File: src/rtl/adder_arbiter.sv
// Round-robin arbiter sharing one 16-bit adder among NREQ requesters.
// One transaction in flight: accept, issue to the adder, then hold the response until taken.
module adder_arbiter #(
  parameter int unsigned NREQ = 4,
  parameter int unsigned IDW  = 2
) (
  input  logic                 clk,
  input  logic                 rst_n,
  input  logic [NREQ-1:0]      req_valid,
  output logic [NREQ-1:0]      req_ready,
  input  logic [16*NREQ-1:0]   req_x,
  input  logic [16*NREQ-1:0]   req_y,
  output logic [15:0]          add_x,
  output logic [15:0]          add_y,
  input  logic [15:0]          add_z,
  input  logic [4:0]           add_flags,
  output logic                 rsp_valid,
  input  logic                 rsp_ready,
  output logic [IDW-1:0]       rsp_id,
  output logic [15:0]          rsp_z,
  output logic [4:0]           rsp_flags,
  output logic                 busy,
  output logic [15:0]          ops_done
);

  localparam int unsigned CW = IDW + 1;

  typedef enum logic [1:0] {StIdle, StIssue, StResp} state_e;

  state_e         state_q;
  logic [IDW-1:0] rr_ptr_q;
  logic [IDW-1:0] grant_id_q;
  logic [15:0]    op_x_q;
  logic [15:0]    op_y_q;

  logic           win_found;
  logic [IDW-1:0] win_idx;
  logic [IDW-1:0] next_ptr;
  logic [CW-1:0]  cand;
  logic [15:0]    sel_x;
  logic [15:0]    sel_y;

  always_comb begin : param_check
    assert (NREQ >= 2 && NREQ <= 8 && IDW == $clog2(NREQ))
      else $fatal(1, "adder_arbiter: NREQ must be 2..8 and IDW must equal clog2(NREQ)");
  end

  // Search from rr_ptr upward, wrapping modulo NREQ; first valid requester wins.
  always_comb begin
    win_found = 1'b0;
    win_idx   = '0;
    cand      = '0;
    for (int unsigned k = 0; k < NREQ; k++) begin
      cand = CW'(rr_ptr_q) + CW'(k);
      if (cand >= CW'(NREQ)) cand = cand - CW'(NREQ);
      if (!win_found && req_valid[cand[IDW-1:0]]) begin
        win_found = 1'b1;
        win_idx   = cand[IDW-1:0];
      end
    end
  end

  always_comb begin
    sel_x = '0;
    sel_y = '0;
    for (int unsigned k = 0; k < NREQ; k++) begin
      if (win_idx == IDW'(k)) begin
        sel_x = req_x[16*k +: 16];
        sel_y = req_y[16*k +: 16];
      end
    end
  end

  assign next_ptr = (win_idx == IDW'(NREQ - 1)) ? '0 : win_idx + IDW'(1);

  always_comb begin
    req_ready = '0;
    if (rst_n && state_q == StIdle && win_found) req_ready[win_idx] = 1'b1;
  end

  assign add_x = op_x_q;
  assign add_y = op_y_q;
  assign busy  = (state_q != StIdle);

  always_ff @(posedge clk or negedge rst_n) begin
    if (!rst_n) begin
      state_q    <= StIdle;
      rr_ptr_q   <= '0;
      grant_id_q <= '0;
      op_x_q     <= '0;
      op_y_q     <= '0;
      rsp_valid  <= 1'b0;
      rsp_id     <= '0;
      rsp_z      <= '0;
      rsp_flags  <= '0;
      ops_done   <= '0;
    end else begin
      unique case (state_q)
        StIdle: begin
          if (win_found) begin
            op_x_q     <= sel_x;
            op_y_q     <= sel_y;
            grant_id_q <= win_idx;
            rr_ptr_q   <= next_ptr;
            state_q    <= StIssue;
          end
        end
        StIssue: begin
          rsp_z     <= add_z;
          rsp_flags <= add_flags;
          rsp_id    <= grant_id_q;
          rsp_valid <= 1'b1;
          state_q   <= StResp;
        end
        StResp: begin
          // Returning to idle here keeps a grant from sharing a cycle with the handshake.
          if (rsp_ready) begin
            rsp_valid <= 1'b0;
            ops_done  <= ops_done + 16'd1;
            state_q   <= StIdle;
          end
        end
        default: state_q <= StIdle;
      endcase
    end
  end

endmodule
File: config.mk
export PLATFORM = asap7
export DESIGN_NAME = adder_arbiter
export DESIGN_NICKNAME = d
export VERILOG_FILES = /design/src/rtl/adder_arbiter.sv
export SDC_FILE = /design/constraint.sdc
export NUM_CORES = 1
export LEC_CHECK = 0
export BUFFER_PORTS_ARGS = -buffer_cell BUFx2_ASAP7_75t_R
export CAP_MARGIN = 20
export CELL_PAD_IN_SITES_DETAIL_PLACEMENT = 0
export CELL_PAD_IN_SITES_GLOBAL_PLACEMENT = 1
export CORE_MARGIN = 1.5
export CORE_UTILIZATION = 40
export CORNER = TC
export CTS_BUF_LIST = BUFx8_ASAP7_75t_R
export CTS_CLUSTER_SIZE = 14
export DETAILED_ROUTE_END_ITERATION = 10
export PLACE_DENSITY_LB_ADDON = 0.1
export SLEW_MARGIN = 40
export SYNTH_ARGS = -nofsm -noshare
export SYNTH_HDL_FRONTEND = slang
export SYNTH_SLANG_ARGS = --single-unit
File: constraint.sdc
# times in ps, capacitances in fF
create_clock -name clk -period 650 [get_ports clk]
set_clock_uncertainty 15 [all_clocks]
set_input_delay 97.5 -clock clk [delete_from_list [all_inputs] [get_ports clk]]
set_output_delay 97.5 -clock clk [all_outputs]
set_load 2 [all_outputs]
File: asap7_excerpts/config.mk
# From asap7/config.mk (excerpt)
# The design's config.mk overrides what is set with ?=.
export DONT_USE_CELLS          = *x1p*_ASAP7* *xp*_ASAP7*
export DONT_USE_CELLS          += SDF* ICG*
export IO_PLACER_H             ?= M4
export IO_PLACER_V             ?= M5
export MIN_ROUTING_LAYER       ?= M2
export MIN_CLK_ROUTING_LAYER   ?= M4
export MAX_ROUTING_LAYER       ?= M7
File: asap7_excerpts/tech.lef
# From asap7/lef/asap7_tech_1x_201209.lef (excerpt)
LAYER M2
  TYPE ROUTING ;
  DIRECTION HORIZONTAL ;
  WIDTH 0.018 ;
  PITCH 0.045 0.036 ;
END M2
LAYER M3
  TYPE ROUTING ;
  DIRECTION VERTICAL ;
  PITCH 0.036 ;
  WIDTH 0.018 ;
END M3
LAYER M4
  TYPE ROUTING ;
  DIRECTION HORIZONTAL ;
  PITCH 0.048 ;
  WIDTH 0.024 ;
END M4
LAYER M5
  TYPE ROUTING ;
  DIRECTION VERTICAL ;
  PITCH 0.048 ;
  WIDTH 0.024 ;
END M5
LAYER M6
  TYPE ROUTING ;
  DIRECTION HORIZONTAL ;
  PITCH 0.064 ;
  WIDTH 0.032 ;
END M6
LAYER M7
  TYPE ROUTING ;
  DIRECTION VERTICAL ;
  PITCH 0.064 ;
  WIDTH 0.032 ;
  TYPE ROUTING ;
  DIRECTION VERTICAL ;
END M7
# From asap7/lef/asap7sc7p5t_28_R_1x_220121a.lef (excerpt)
SITE asap7sc7p5t
  CLASS CORE ;
  SIZE 0.054 BY 0.270 ;
END asap7sc7p5t
File: asap7_excerpts/setRC.tcl
# From asap7/setRC.tcl (excerpt)
# kohm/um and fF/um, for estimates until the routed wires are extracted.
set_layer_rc -layer M2 -resistance 4.62311E-02 -capacitance 1.84542E-01
set_layer_rc -layer M3 -resistance 3.63251E-02 -capacitance 1.53955E-01
set_layer_rc -layer M4 -resistance 2.03083E-02 -capacitance 1.89434E-01
set_layer_rc -layer M5 -resistance 1.93005E-02 -capacitance 1.71593E-01
set_layer_rc -layer M6 -resistance 1.18619E-02 -capacitance 1.76146E-01
set_layer_rc -layer M7 -resistance 1.25311E-02 -capacitance 1.47030E-01
set_wire_rc -signal -resistance 3.23151E-02 -capacitance 1.73323E-01
set_wire_rc -clock -resistance 5.13971E-02 -capacitance 1.44549E-01
File: asap7_excerpts/cells.lib
/* Parts of the Liberty data used for synthesis and timing (excerpt, values as in the source).
   Cells: for some kinds of gate, the type with the most instances after synthesis of run 1. It also
   covers part of the worst setup path after layout of run 1. Some of that path's arcs have their
   delay table, with only the index points near the path's slews and loads. All files have the units
   and conditions of the first. Everything else is left out. */
/* asap7/lib/NLDM/asap7sc7p5t_AO_RVT_TT_nldm_211120.lib.gz */
library (asap7sc7p5t_AO_RVT_TT_nldm_211120) {
  delay_model : table_lookup;
  capacitive_load_unit (1,ff);
  leakage_power_unit : "1pW";
  time_unit : "1ps";
  voltage_unit : "1V";
  nom_temperature : 25;
  nom_voltage : 0.7;
  operating_conditions (PVT_0P7V_25C) {
    process : 1;
    temperature : 25;
    voltage : 0.7;
  }
  lu_table_template (delay_template_7x7_x1) {
    variable_1 : input_net_transition;
    variable_2 : total_output_net_capacitance;
  }
  cell (AO21x1_ASAP7_75t_R) {
    area : 0.08748;
    pin (Y) {
      direction : output;
      function : "(A1 * A2) + (B)";
      timing () {
        related_pin : "A1";
        timing_sense : positive_unate;
        timing_type : combinational;
        cell_fall (delay_template_7x7_x1) {
          index_1 ("20, 40, 80, 160");
          index_2 ("1.44, 2.88");
          values ( \
            "27.4572, 32.7291", \
            "33.0527, 38.3962", \
            "40.6912, 46.1233", \
            "51.4268, 57.055" \
          );
        }
      }
    }
    pin (A1) {
      direction : input;
      capacitance : 0.556025;
      rise_capacitance : 0.556025;
      fall_capacitance : 0.547479;
    }
    pin (A2) {
      direction : input;
      capacitance : 0.57002;
      rise_capacitance : 0.57002;
      fall_capacitance : 0.56961;
    }
    pin (B) {
      direction : input;
      capacitance : 0.570737;
      rise_capacitance : 0.56451;
      fall_capacitance : 0.570737;
    }
  }
}
/* asap7/lib/NLDM/asap7sc7p5t_INVBUF_RVT_TT_nldm_220122.lib.gz */
library (asap7sc7p5t_INVBUF_RVT_TT_nldm_211120) {
  lu_table_template (delay_template_7x7_x1) {
    variable_1 : input_net_transition;
    variable_2 : total_output_net_capacitance;
  }
  cell (BUFx3_ASAP7_75t_R) {
    area : 0.08748;
    pin (Y) {
      direction : output;
      function : "A";
      timing () {
        related_pin : "A";
        timing_sense : positive_unate;
        timing_type : combinational;
        cell_rise (delay_template_7x7_x1) {
          index_1 ("10, 20");
          index_2 ("11.52, 23.04");
          values ( \
            "31.6066, 46.9681", \
            "34.7612, 50.1283" \
          );
        }
      }
    }
    pin (A) {
      direction : input;
      capacitance : 0.62959;
      rise_capacitance : 0.62959;
      fall_capacitance : 0.629566;
    }
  }
  cell (INVx1_ASAP7_75t_R) {
    area : 0.04374;
    leakage_power () {
      value : 51.1588;
    }
    pin (Y) {
      direction : output;
      function : "!A";
    }
    pin (A) {
      direction : input;
      capacitance : 0.619928;
      rise_capacitance : 0.619928;
      fall_capacitance : 0.619647;
    }
  }
}
/* asap7/lib/NLDM/asap7sc7p5t_OA_RVT_TT_nldm_211120.lib.gz */
library (asap7sc7p5t_OA_RVT_TT_nldm_211120) {
  lu_table_template (delay_template_7x7_x1) {
    variable_1 : input_net_transition;
    variable_2 : total_output_net_capacitance;
  }
  cell (OA211x2_ASAP7_75t_R) {
    area : 0.11664;
    leakage_power () {
      value : 158.446;
    }
    pin (Y) {
      direction : output;
      function : "(A1 * B * C) + (A2 * B * C)";
    }
    pin (A1) {
      direction : input;
      capacitance : 0.488092;
      rise_capacitance : 0.483123;
      fall_capacitance : 0.488092;
    }
    pin (A2) {
      direction : input;
      capacitance : 0.516908;
      rise_capacitance : 0.516651;
      fall_capacitance : 0.516908;
    }
    pin (B) {
      direction : input;
      capacitance : 0.393812;
      rise_capacitance : 0.393812;
      fall_capacitance : 0.387549;
    }
    pin (C) {
      direction : input;
      capacitance : 0.404454;
      rise_capacitance : 0.404454;
      fall_capacitance : 0.395856;
    }
  }
  cell (OAI21x1_ASAP7_75t_R) {
    area : 0.11664;
    pin (Y) {
      direction : output;
      function : "(!A1 * !A2) + (!B)";
      timing () {
        related_pin : "A2";
        timing_sense : negative_unate;
        timing_type : combinational;
        cell_rise (delay_template_7x7_x1) {
          index_1 ("10, 20");
          index_2 ("0.72, 1.44, 2.88");
          values ( \
            "11.6909, 14.5349, 20.1832", \
            "14.1583, 17.2087, 22.8561" \
          );
        }
      }
    }
    pin (A1) {
      direction : input;
      capacitance : 1.1124;
      rise_capacitance : 1.1124;
      fall_capacitance : 1.09705;
    }
    pin (A2) {
      direction : input;
      capacitance : 0.952497;
      rise_capacitance : 0.952497;
      fall_capacitance : 0.952422;
    }
    pin (B) {
      direction : input;
      capacitance : 1.25069;
      rise_capacitance : 1.24855;
      fall_capacitance : 1.25069;
    }
  }
}
/* asap7/lib/NLDM/asap7sc7p5t_SEQ_RVT_TT_nldm_220123.lib */
library (asap7sc7p5t_SEQ_RVT_TT_nldm_220123) {
  lu_table_template (delay_template_7x7) {
    variable_1 : input_net_transition;
    variable_2 : total_output_net_capacitance;
  }
  cell (DFFASRHQNx1_ASAP7_75t_R) {
    area : 0.37908;
    leakage_power () {
      value : 288.555;
    }
    pin (QN) {
      direction : output;
      function : "IQN";
      timing () {
        related_pin : "CLK";
        timing_sense : non_unate;
        timing_type : rising_edge;
        cell_fall (delay_template_7x7) {
          index_1 ("10, 20");
          index_2 ("5.76, 11.52");
          values ( \
            "82.3745, 103.994", \
            "85.7377, 107.359" \
          );
        }
      }
    }
    pin (CLK) {
      direction : input;
      capacitance : 0.462899;
      rise_capacitance : 0.462899;
      fall_capacitance : 0.461096;
    }
    pin (D) {
      direction : input;
      capacitance : 0.561679;
      rise_capacitance : 0.561679;
      fall_capacitance : 0.558755;
    }
    pin (RESETN) {
      direction : input;
      capacitance : 0.73979;
      rise_capacitance : 0.73979;
      fall_capacitance : 0.737324;
    }
    pin (SETN) {
      direction : input;
      capacitance : 1.07945;
      rise_capacitance : 1.07724;
      fall_capacitance : 1.07945;
    }
    ff (IQN,IQNN) {
      clear : "!SETN";
      clocked_on : "CLK";
      next_state : "!D";
      preset : "!RESETN";
    }
  }
}
/* asap7/lib/NLDM/asap7sc7p5t_SIMPLE_RVT_TT_nldm_211120.lib.gz */
library (asap7sc7p5t_SIMPLE_RVT_TT_nldm_211120) {
  lu_table_template (delay_template_7x7_x1) {
    variable_1 : input_net_transition;
    variable_2 : total_output_net_capacitance;
  }
  cell (AND3x1_ASAP7_75t_R) {
    area : 0.08748;
    pin (Y) {
      direction : output;
      function : "(A * B * C)";
      timing () {
        related_pin : "C";
        timing_sense : positive_unate;
        timing_type : combinational;
        cell_rise (delay_template_7x7_x1) {
          index_1 ("20, 40, 80");
          index_2 ("0.72, 1.44");
          values ( \
            "26.0358, 29.7683", \
            "28.9377, 32.7618", \
            "33.3822, 37.2865" \
          );
        }
      }
    }
    pin (A) {
      direction : input;
      capacitance : 0.589755;
      rise_capacitance : 0.589102;
      fall_capacitance : 0.589755;
    }
    pin (B) {
      direction : input;
      capacitance : 0.553015;
      rise_capacitance : 0.553015;
      fall_capacitance : 0.541101;
    }
    pin (C) {
      direction : input;
      capacitance : 0.55229;
      rise_capacitance : 0.55229;
      fall_capacitance : 0.539277;
    }
  }
}
-- Word-level counts from Yosys, hierarchy flattened
Index checks and enable logic that the tools add are counted.
- register bits after elaboration: 78
- input bits: 156
- output and inout bits: 77
- logic and storage cells: 90
- add/subtract/negate cells: 9
- $lt $le $gt $ge: 10
- equality and inequality tests: 7
- multiplexer cells: 37
- reduce and logical (&&, ||, !) cells: 17
- operators with widths (operator ; number):
    $mux 16 ; 8
    $mux 2 ; 11
    $add 16x1->16 const B ; 1
    $lt 2x3->1 const B ; 5
    $mux 1 ; 10
    $ge 3x3->1 const B ; 3
    $bmux 1 s2 ; 4
    $reduce_and 2->1 ; 4
    $sub 2x1->2 const B ; 4
    $add 2x2->3 const B ; 2
    $eq 2x2->1 const B ; 3
    $logic_and 1x1->1 ; 6
    $pmux 2 s3 ; 1
    $eq 2x1->1 const B ; 2
    $logic_not 2->1 ; 2
    $mux 4 ; 1
    $ne 2x2->1 const B ; 2
    $reduce_bool 2->1 ; 2
    $add 2x1->3 const B ; 1
    $ge 2x3->1 const B ; 1
    $logic_not 1->1 ; 3
    $add 2x1->2 const B ; 1
    $demux 1 s2 ; 1
    $ge 2x1->1 const B ; 1
    $pmux 1 s2 ; 1

-- Longest topological paths before layout
Gate-level depths: netlist of run 1.
- depth after elaboration: 19
- depth in mapped cells: 7
- mapped depth without buffers: 5

-- Least setup slack after synthesis of run 1
OpenSTA, ideal clock, no wires.
- path type: input to output
- from: input port req_valid[0]
- to: output port req_ready[1]
- arrival: 256.6 ps
- required time: 537.5 ps
- path slack: 280.9 ps
- cell stages on the path: 6
- path buffers: 2
- cell sequence: BUFx2 INVx1 OA21x2 OA21x2 BUFx2 AND3x1
- longest elaborated chain between the ends: 17
- elaborated cells on any way between the ends: 29
- those cells by class: order compare (2); mux (19); reduce/logical (8)
- ends and longest elaborated chain (element ; line ; text):
    start: declaration ; 9 ; input logic [NREQ-1:0] req_valid,
    $bmux 1 s2 ; 56 ; if (!win_found && req_valid[cand[IDW-1:0]]) begin
    $mux 1 (not written as such) ; 56 ;
    $mux 1 ; 56 ;
    $logic_not 1->1 ; 56 ;
    $logic_and 1x1->1 ; 56 ;
    $mux 1 ; 56 ;
    $logic_not 1->1 ; 56 ;
    $logic_and 1x1->1 ; 56 ;
    $mux 1 ; 56 ;
    $logic_not 1->1 ; 56 ;
    $logic_and 1x1->1 ; 56 ;
    $mux 2 ; 56 ;
    $lt 2x3->1 (not written as such) or $ge 2x1->1 (tied branches) ; 78 ; if (rst_n && state_q == StIdle && win_found) req_ready[win_idx] = 1'b1;
    $logic_and 1x1->1 (not written as such) ; 78 ;
    $mux 1 (not written as such) ; 78 ;
    $demux 1 s2 ; 78 ;
    $mux 4 (*) ; 78 ;
    end: declaration ; 10 ; output logic [NREQ-1:0] req_ready,
Every way passes the cells marked *; elsewhere a longest branch is shown, timed or not. The select of a mux whose other input is x is not followed.

-- Worst setup path after layout of run 1
- from: register rr_ptr_q[0]
- to: output port req_ready[0]
- longest elaborated chain between the ends: 19
- elaborated cells on any way between the ends: 44
- those cells by class: add/sub (7); order compare (6); mux (23); reduce/logical (8)
- ends and longest elaborated chain (element ; line ; text):
    start: declaration ; 31 ; logic [IDW-1:0] rr_ptr_q;
    start signal: assignment ; 104 ; rr_ptr_q <= next_ptr;
    parallel branches: the longest is 18 deep, another holds $add 2x1->3 ; n/a ;
    $mux 4 (*) ; 78 ;
Mark *: on every way between the ends. The select of a mux whose other input is x is not followed.

-- The excerpt's cells in the synthesized netlist of run 1
- instances and area (cell ; number ; area (µm²)):
    INVx1 ; 85 ; 3.718
    DFFASRHQNx1 ; 78 ; 29.568
    OA211x2 ; 67 ; 7.815
    AO21x1 ; 30 ; 2.624
    AND3x1 ; 26 ; 2.274
    OAI21x1 ; 8 ; 0.933
    BUFx3 ; 1 ; 0.087
    types not in the excerpt (20) ; 211 ; 23.882
    total ; 506 ; 70.903

-- Cell delays on the worst setup path of the routed design of run 1
Extracted parasitics: loads include the wires, and delays are computed at the effective capacitance, not at the whole load.
- path type: register to output
- launch clock arrival: 53.4 ps
- arcs (cell ; timing arc ; edge in and out ; input wire delay (ps) ; input slew (ps) ; output load (fF) ; cell delay (ps)):
    DFFASRHQNx1 ; CLK to QN ; rise to fall ; 0.0 ; 17.7 ; 7.78 ; 91.6
    AO21x1 ; A1 to Y ; fall to fall ; 1.8 ; 73.4 ; 2.55 ; 43.5
    OA21x2 ; A2 to Y ; fall to fall ; 0.1 ; 23.5 ; 1.03 ; 28.3
    OAI21x1 ; A2 to Y ; fall to rise ; 0.1 ; 11.6 ; 0.64 ; 11.8
    BUFx3 ; A to Y ; rise to rise ; 0.0 ; 18.6 ; 16.96 ; 35.6
    AND3x1 ; C to Y ; rise to rise ; 11.5 ; 68.5 ; 0.70 ; 32.0
    BUFx2 ; A to Y ; rise to rise ; 0.1 ; 15.3 ; 2.30 ; 22.5
- arrival: 332.5 ps
- required time: 537.5 ps
- path slack: 205.0 ps

==> reports/metrics.csv, run 1 <==
metric,value,unit
status,completed,
coreArea,172,sq um
synth_top_area_share,41.7,%
async_flop_share,100,%
max_freq,2250,MHz
cts_resized,0,
synth_area,70.9,sq um
vias,6312,
worstSkewPairLatency,54,ps
dp_hpwl,1600,microns
hold-worst-slack,43.0,ps
r2r-start,rr_ptr_q[1]$_DFFE_PN0P_,
synth.avg_cell_area,0.140,sq um
required,538,ps
cts_root_buf,BUFx8,
slew_headroom,55.5,%
synth-seq-cells,78,
htree_levels,3,
cp-end-kind,output pin,
die_h,16.3,microns
peakVddDrop,2.51,mV
synth_top_cells_by_count,"85 x INVx1, 78 x DFFASRHQNx1, 67 x OA211x2, 45 x BUFx2, 42 x OA21x2",
r2r_setup_slack,282,ps
start_kind,flip-flop,
hold_depth,1,
p_sw,363,uW
cts.sinks,78,
final_nets,951,
ant_nets,0,
grt_usage,9.27,%
p_comb_share,58.0,%
hold_path.class,reg -> reg,
first_iter_violations,165,
report.final.hold_viol_count,0,
initial_core_util,41.2,%
yosysSeqAreaShare,41.7,%
grt_pass1_vias,5937,
n_antenna_cell,0,
first_pass_iters,4,
fin_util,55.0,%
clk_pin_slew,18,ps
grt_pass1_wl,3130,microns
p_leak,0.0645,uW
crit_arrival,333,ps
area_growth_syn_to_layout,33.5,%
dp_cells,876,
period_share,68.5,%
crit_fanout,24,
rsz0062_at_grt,false,
worst_slew_pin_slew,142,ps
setup_violations,0,
cts_inserted_buffers,9,
reg2reg_depth,6,
chipWidth,16.3,microns
power_density,9820,nW/um^2
clockPowerShare,12.4,%
final.setup.tns,0,ps
layout.cells.non_filler,896,
switching_share,39.0,%
finalMaxSlewViolations,0,
grt_max_degree,47,
syn_inst,506,
drc_errors,0,
rows,48,
yosysTopAreaCell,DFFASRHQNx1,
synth_flop_cell,DFFASRHQNx1,
ys.warnings.count,1,
ys_types,27,
drv_cap,0,
p_int,566,uW
worstSetupPathType,reg -> out,
min_period,445,ps
synth_area_leaders,"DFFASRHQNx1 42%, OA211x2 11%, OA21x2 6.0%",
pwr-share-seq,29.6,%
wl_per_cell,2.34,microns
dieArea,266,sq um
synthMostInstantiatedCell,INVx1,
drive_above_1_share,52.9,%
hold_buffers,0,
rr_endpoint,add_x[9]$_DFFE_PN0P_,
wl,2100,microns
vias_per_cell,7.04,
clockBufferDepth,2,
hold_end,rsp_valid$_DFFE_PN0P_,
port_buffers,232,
cts_tree,done,
post_cts.repair.setup_buffers,0,
worstHoldStart,rsp_valid$_DFFE_PN0P_,
grt_overflow_total,0,
gp_congestion,0.563,
io_pins,233,
==> how the worst max path moves through the flow <==
stage	startpoint	endpoint	slack [ps]	cells past startpoint
3_5_place_dp	req_valid[3]	add_x[1]$_DFFE_PN0P_	227	7
5_1_grt	rr_ptr_q[0]$_DFFE_PN0P_	req_ready[0]	193	6
6_report	rr_ptr_q[0]$_DFFE_PN0P_	req_ready[0]	205	6
4_1_cts	rr_ptr_q[0]$_DFFE_PN0P_	req_ready[0]	207	6
2_1_floorplan	req_valid[0]	req_ready[1]	281	6
3_3_place_gp	req_valid[2]	req_ready[2]	229	7
==> placed cells by master, fill, tap and decap left out, types with 2 or more instances in the layout <==
cell type	n
BUFx2	232
INVx1	85
DFFASRHQNx1	78
TIEHIx1	78
OA211x2	67
OA21x2	42
AO21x1	30
AND3x1	26
AO221x1	24
OA22x2	23
NAND2x1	16
XNOR2x2	11
BUFx8	10
OR3x1	9
OA31x2	9
OAI21x1	8
AO32x1	8
BUFx3	8
BUFx6f	6
AND2x2	5
NOR2x1	3
AND4x1	2
OR5x1	2
OR2x2	2
AOI21x1	2
OR4x1	2
XNOR2x1	2
INVx4	2
INVx6	2
INVx3	2
==> worst max-delay path, cell delays in order, from the launching register on <==
cell and delay, ps:
DFFASRHQNx1 92, AO21x1 44, OA21x2 28, OAI21x1 12, BUFx3 36, AND3x1 32
BUFx2 23
==> kinds of logic after synthesis <==
group                  Yosys count  synth area share [%]
AND/OR/NAND/NOR                 67                  8.43
other                            1                0.0617
AO/OA/AOI/OAI                  216                  36.8
XOR/XNOR                        13                  2.98
buffers and inverters          131                  9.99
flip-flops                      78                  41.7
==> per-layer routing <==
metal  up-vias  part of all wire, %  track usage, %  routed length [microns]
M6           2                    0               0                        0
M4         162                   11            3.91                      226
M3         451                   45            17.6                      950
M5           2                   10            5.80                      219
M7           -                0.048               0                        1
M1        2319                    -               -                        -
M2        3376                   33            18.5                      698
==> per-stage QoR <==
stage	power (uW)	area [sq um]	setup slack (ps)
final	929	94.6	205
after global routing	966	94.6	193
after CTS	929	94.1	207
after detailed placement	815	91.8	227
after global placement	801	91.3	229
after floorplan	686	74.3	281
==> area by class of cell <==
| type | count | area (sq um) |
|---|---|---|
| fillers | 978 | 77.5 |
| multi-input cells | 296 | 34.2 |
| flip-flops and latches | 78 | 29.6 |
| repair buffers | 247 | 18.6 |
| inverters | 85 | 3.72 |
| tie cells | 78 | 3.41 |
| well taps | 96 | 2.80 |
| clock buffers | 10 | 1.75 |
| clock inverters | 6 | 0.554 |
==> flip-flops by register name (all words and copies together), names as in the netlist <==
signal	count
rsp_id	2
rsp_valid	1
rsp_flags	5
ops_done	16
grant_id_q	2
add_x	16
rsp_z	16
state_q	2
add_y	16
rr_ptr_q	2
==> power by group through the flow <==
| stage | sequential (uW) | clock (uW) | combinational (uW) |
|---|---|---|---|
| 2_1_floorplan | 270 | 0 | 416 |
| 3_3_place_gp | 279 | 0 | 522 |
| 3_5_place_dp | 279 | 0 | 535 |
| 4_1_cts | 276 | 117 | 537 |
| 5_1_grt | 279 | 121 | 567 |
| 6_report | 275 | 115 | 539 |
(Power assumes the default switching activity.)
==> run 2: changes to the inputs <==
- CORE_UTILIZATION: 40 -> 39
- clock period: 650 -> 420 ps (I/O delays scaled with it)
==> reports/metrics.csv, run 2 (synthesized netlist as in run 1, its figures left out) <==
metric,value,unit
dr_wl_m4,253,microns
ant_nets,0,
die_h,16.5,microns
grt_max_degree,47,
clk_pin_slew,18,ps
first_pass_iters,4,
coreArea,178,sq um
rows,49,
p_leak,0.0641,uW
first_iter_violations,246,
drv_cap,0,
period_share,95.4,%
pre_cts_slack,77.7,ps
chipWidth,16.5,microns
dp_hpwl,1640,microns
required,342,ps
grt_pass1_vias,6062,
area_growth_syn_to_layout,33.4,%
grt_usage,9.38,%
fillers,1025,
layout_common_cells,"232 x BUFx2, 86 x INVx1, 78 x DFFASRHQNx1, 78 x TIEHIx1, 67 x OA211x2",
worstSetupPathType,reg -> out,
worstSkewPairLatency,54,ps
cts_root_buf,BUFx8,
wl,2130,microns
min_period,401,ps
post_cts.repair.setup_buffers,0,
dr_wl_m3,963,microns
final.setup.tns,0,ps
io_pins,233,
rsz0062_at_grt,false,
peakVddDrop,4.25,mV
power_density,15100,nW/um^2
grt_overflow_total,0,
gp_congestion,0.548,
initial_core_util,39.9,%
design_area,94.6,sq um
report.final.hold_viol_count,0,
cp_cell_sequence,AO21x1 > OA21x2 > OAI21x1 > AND3x1 > BUFx2,
vias_per_cell,6.99,
dieArea,272,sq um
cts.sinks,78,
crit_arrival,323,ps
crit_path_start,rr_ptr_q[0]$_DFFE_PN0P_,
fin_util,53.2,%
final_nets,953,
max_stage_delay,92,ps
cts_tree,done,
cp-end-kind,output pin,
r2r_setup_slack,71,ps
drc_errors,0,
cts_inserted_buffers,9,
hold_buffers,0,
dp_cells,882,
clockBufferDepth,2,
hold_path.class,in -> async,
layout.cells.non_filler,900,
final_common_cell,BUFx2,
crit_fanout,10,
r2r-start,rr_ptr_q[1]$_DFFE_PN0P_,
max_freq,2500,MHz
drive_above_1_share,52.7,%
cts_resized,0,
vias,6291,
slowest_stage,DFFASRHQNx1,
setup_violations,0,
htree_levels,3,
wl_per_cell,2.37,microns
grt_pass1_wl,3190,microns
start_kind,flip-flop,
dpl-instance-area,92.1,sq um
finalMaxSlewViolations,0,
drt-m2-wl,700,microns
port_buffers,232,
worst_slew_pin_slew,139,ps
status,completed,
worst_slack,19.5,ps
slew_headroom,56.5,%
n_antenna_cell,0,
==> run 2: cell types whose count changed in the layout (fill, tap and decap cells not counted) <==
cell,previous run,this run
BUFx3,8,13
BUFx6f,6,3
INVx5,0,2
AO22x1,1,2
AO22x2,1,0
BUFx8,10,9
INVx1,85,86
INVx3,2,1
INVx6,2,1
==> run 2: power by group <==
part           leakage, uW  internal (uW)  switching, uW
combinational       0.0472            412            412
sequential          0.0140            372           59.0
clock              0.00286           81.3           88.3
total               0.0641            865            559
==> run 2: final timing paths <==
| kind | cells past startpoint | end |
|---|---|---|
| max in group asynchronous | 2 | rsp_flags[1]$_DFFE_PN0P_ |
| setup reg to reg | 6 | add_x[8]$_DFFE_PN0P_ |
| setup / recovery | 5 | req_ready[0] |
| hold / removal | 1 | ops_done[14]$_DFFE_PN0P_ |
| hold reg to reg | 1 | rsp_valid$_DFFE_PN0P_ |
| min in group clk | 3 | state_q[1]$_DFFE_PN0P_ |
==> run 2: worst max-delay path: cells and delay by family, from the launching register on <==
kind	cells	cell delay, ps
AND/OR/NAND/NOR	1	37
flip-flops	1	92
AO/OA/AOI/OAI	3	113
buffers and inverters	1	24
==> run 2: area by class of cell <==
class	count	area, sq um	share of cell area (%)
clock buffers	9	1.57	1.67
repair buffers	249	18.6	19.7
clock inverters	7	0.612	0.648
multi-input cells	296	34.2	36.2
well taps	98	2.86	3.02
tie cells	78	3.41	3.61
inverters	85	3.72	3.93
flip-flops and latches	78	29.6	31.3
==> run 2: metal layers <==
layer	global-route usage, %	vias up	share of wire [%]
M3	17.7	451	45
M2	19.0	3365	33
M1	-	2323	-
M6	0	0	0
M5	5.37	0	10
M7	0	-	0
M4	4.31	152	12
==> run 2: stage by stage <==
step	hold WS, ps	power (uW)
2_1_floorplan	26.8	1060
3_3_place_gp	44.1	1250
3_5_place_dp	45.0	1260
4_1_cts	6.41	1430
5_1_grt	4.26	1490
6_report	5.10	1420
==> run 3: changes to the inputs <==
- CELL_PAD_IN_SITES_DETAIL_PLACEMENT: 0 -> 1
- HOLD_SLACK_MARGIN: not set -> 3.0
- SKIP_LAST_GASP: not set -> 1
==> reports/metrics.csv, run 3 (synthesized netlist as in run 1, its figures left out) <==
metric,value,unit
grt_pass1_wl,3320,microns
ant_nets,0,
rows,49,
min_period,404,ps
cts_inserted_buffers,9,
grt_overflow_total,0,
r2r_setup_slack,65,ps
n_antenna_cell,0,
vias_per_cell,7.01,
drc_errors,0,
status,completed,
cts_tree,done,
first_pass_iters,4,
dieArea,272,sq um
rr_endpoint,add_x[8]$_DFFE_PN0P_,
max_freq,2480,MHz
htree_levels,3,
design_area,94.6,sq um
wl,2220,microns
grt_usage,9.78,%
final_nets,953,
crit_fanout,10,
initial_core_util,39.9,%
layout_common_cells,"232 x BUFx2, 86 x INVx1, 78 x DFFASRHQNx1, 78 x TIEHIx1, 67 x OA211x2",
hold_buffers,0,
cts.sinks,78,
drive_above_1_share,52.7,%
reg2reg_depth,6,
area_growth_syn_to_layout,33.4,%
report.final.hold_viol_count,0,
post_cts.repair.setup_buffers,0,
final_common_cell,BUFx2,
clk_pin_slew,19,ps
peakVddDrop,3.82,mV
p_leak,0.0641,uW
clockBufferDepth,2,
start_kind,flip-flop,
fillers,1341,
worstSkewPairLatency,55,ps
max_stage_delay,93,ps
period_share,96.1,%
gp_congestion,0.548,
rsz0062_at_grt,false,
slew_headroom,57.5,%
final.setup.tns,0,ps
required,342,ps
crit_arrival,326,ps
die_h,16.5,microns
hold_path.class,in -> async,
cp_cell_sequence,AO21x1 > OA21x2 > OAI21x1 > AND3x1 > BUFx2,
io_pins,233,
first_iter_violations,151,
dp_hpwl,1740,microns
setup_violations,0,
vias,6306,
cts_resized,0,
grt_pass1_vias,6270,
power_density,15100,nW/um^2
dpl-instance-area,92.1,sq um
wl_per_cell,2.47,microns
slowest_stage,DFFASRHQNx1,
worstSetupPathType,reg -> out,
chipWidth,16.5,microns
cts_root_buf,BUFx8,
drt-m2-wl,752,microns
cp-end-kind,output pin,
coreArea,178,sq um
dr_wl_m3,1030,microns
worst_slew_pin_slew,136,ps
r2r-start,rr_ptr_q[1]$_DFFE_PN0P_,
finalMaxSlewViolations,0,
dr_wl_m4,232,microns
port_buffers,232,
drv_cap,0,
grt_max_degree,47,
## run 3: layout make-up
| type | count | area, sq um | share of cell area, % |
|---|---|---|---|
| clock buffer | 9 | 1.57 | 1.67 |
| clock inverter | 7 | 0.612 | 0.648 |
| inverter | 85 | 3.72 | 3.93 |
| multi-input combinational | 296 | 34.2 | 36.2 |
| sequential | 78 | 29.6 | 31.3 |
| tap | 98 | 2.86 | 3.02 |
| tie | 78 | 3.41 | 3.61 |
| timing repair buffer | 249 | 18.6 | 19.7 |
## run 3: routing by layer
| metal | part of all wire [%] | vias to the layer above | track usage, % |
|---|---|---|---|
| M1 | - | 2324 | - |
| M2 | 34 | 3402 | 19.4 |
| M3 | 46 | 422 | 19.0 |
| M4 | 10 | 158 | 4.34 |
| M5 | 9.2 | 0 | 5.43 |
| M6 | 0 | 0 | 0 |
| M7 | 0 | - | 0 |
## run 3: worst max-delay path: cells and delay by family, from the launching register on
| family | cells | cell delay (ps) |
|---|---|---|
| buf+inv | 1 | 24 |
| compound gates | 3 | 113 |
| flops | 1 | 93 |
| simple gates | 1 | 37 |
## run 3: worst max-delay path by stage
| stage | endpoint | slack [ps] | start |
|---|---|---|---|
| global placement | req_ready[0] | 81 | rr_ptr_q[0]$_DFFE_PN0P_ |
| detailed placement | add_y[11]$_DFFE_PN0P_ | 75 | rr_ptr_q[1]$_DFFE_PN0P_ |
| floorplan | ops_done[15]$_DFFE_PN0P_ | 92 | ops_done[2]$_DFFE_PN0P_ |
| finish | req_ready[0] | 16 | rr_ptr_q[0]$_DFFE_PN0P_ |
| CTS | req_ready[0] | 16 | rr_ptr_q[0]$_DFFE_PN0P_ |
| global route | req_ready[0] | 3 | rr_ptr_q[0]$_DFFE_PN0P_ |
## run 3: power by group
group | leakage, uW | switching, uW | internal [uW]
clock network | 0.00286 | 90.3 | 81.3
registers | 0.0140 | 59.2 | 372
logic | 0.0472 | 416 | 412
total | 0.0641 | 566 | 865
## run 3: through the flow
step / utilization (%) / total power, uW / setup WS, ps / hold slack [ps] / cells
2_1_floorplan: - / 1060 / 92.1 / 26.8 / 583
3_3_place_gp: 51.8 / 1250 / 81.3 / 44.1 / 882
3_5_place_dp: 51.8 / 1260 / 75.2 / 45.9 / 882
4_1_cts: 53.0 / 1430 / 15.8 / 6.06 / 898
5_1_grt: 53.2 / 1490 / 2.64 / 4.45 / 900
6_report: 53.2 / 1430 / 16.5 / 5.82 / 900
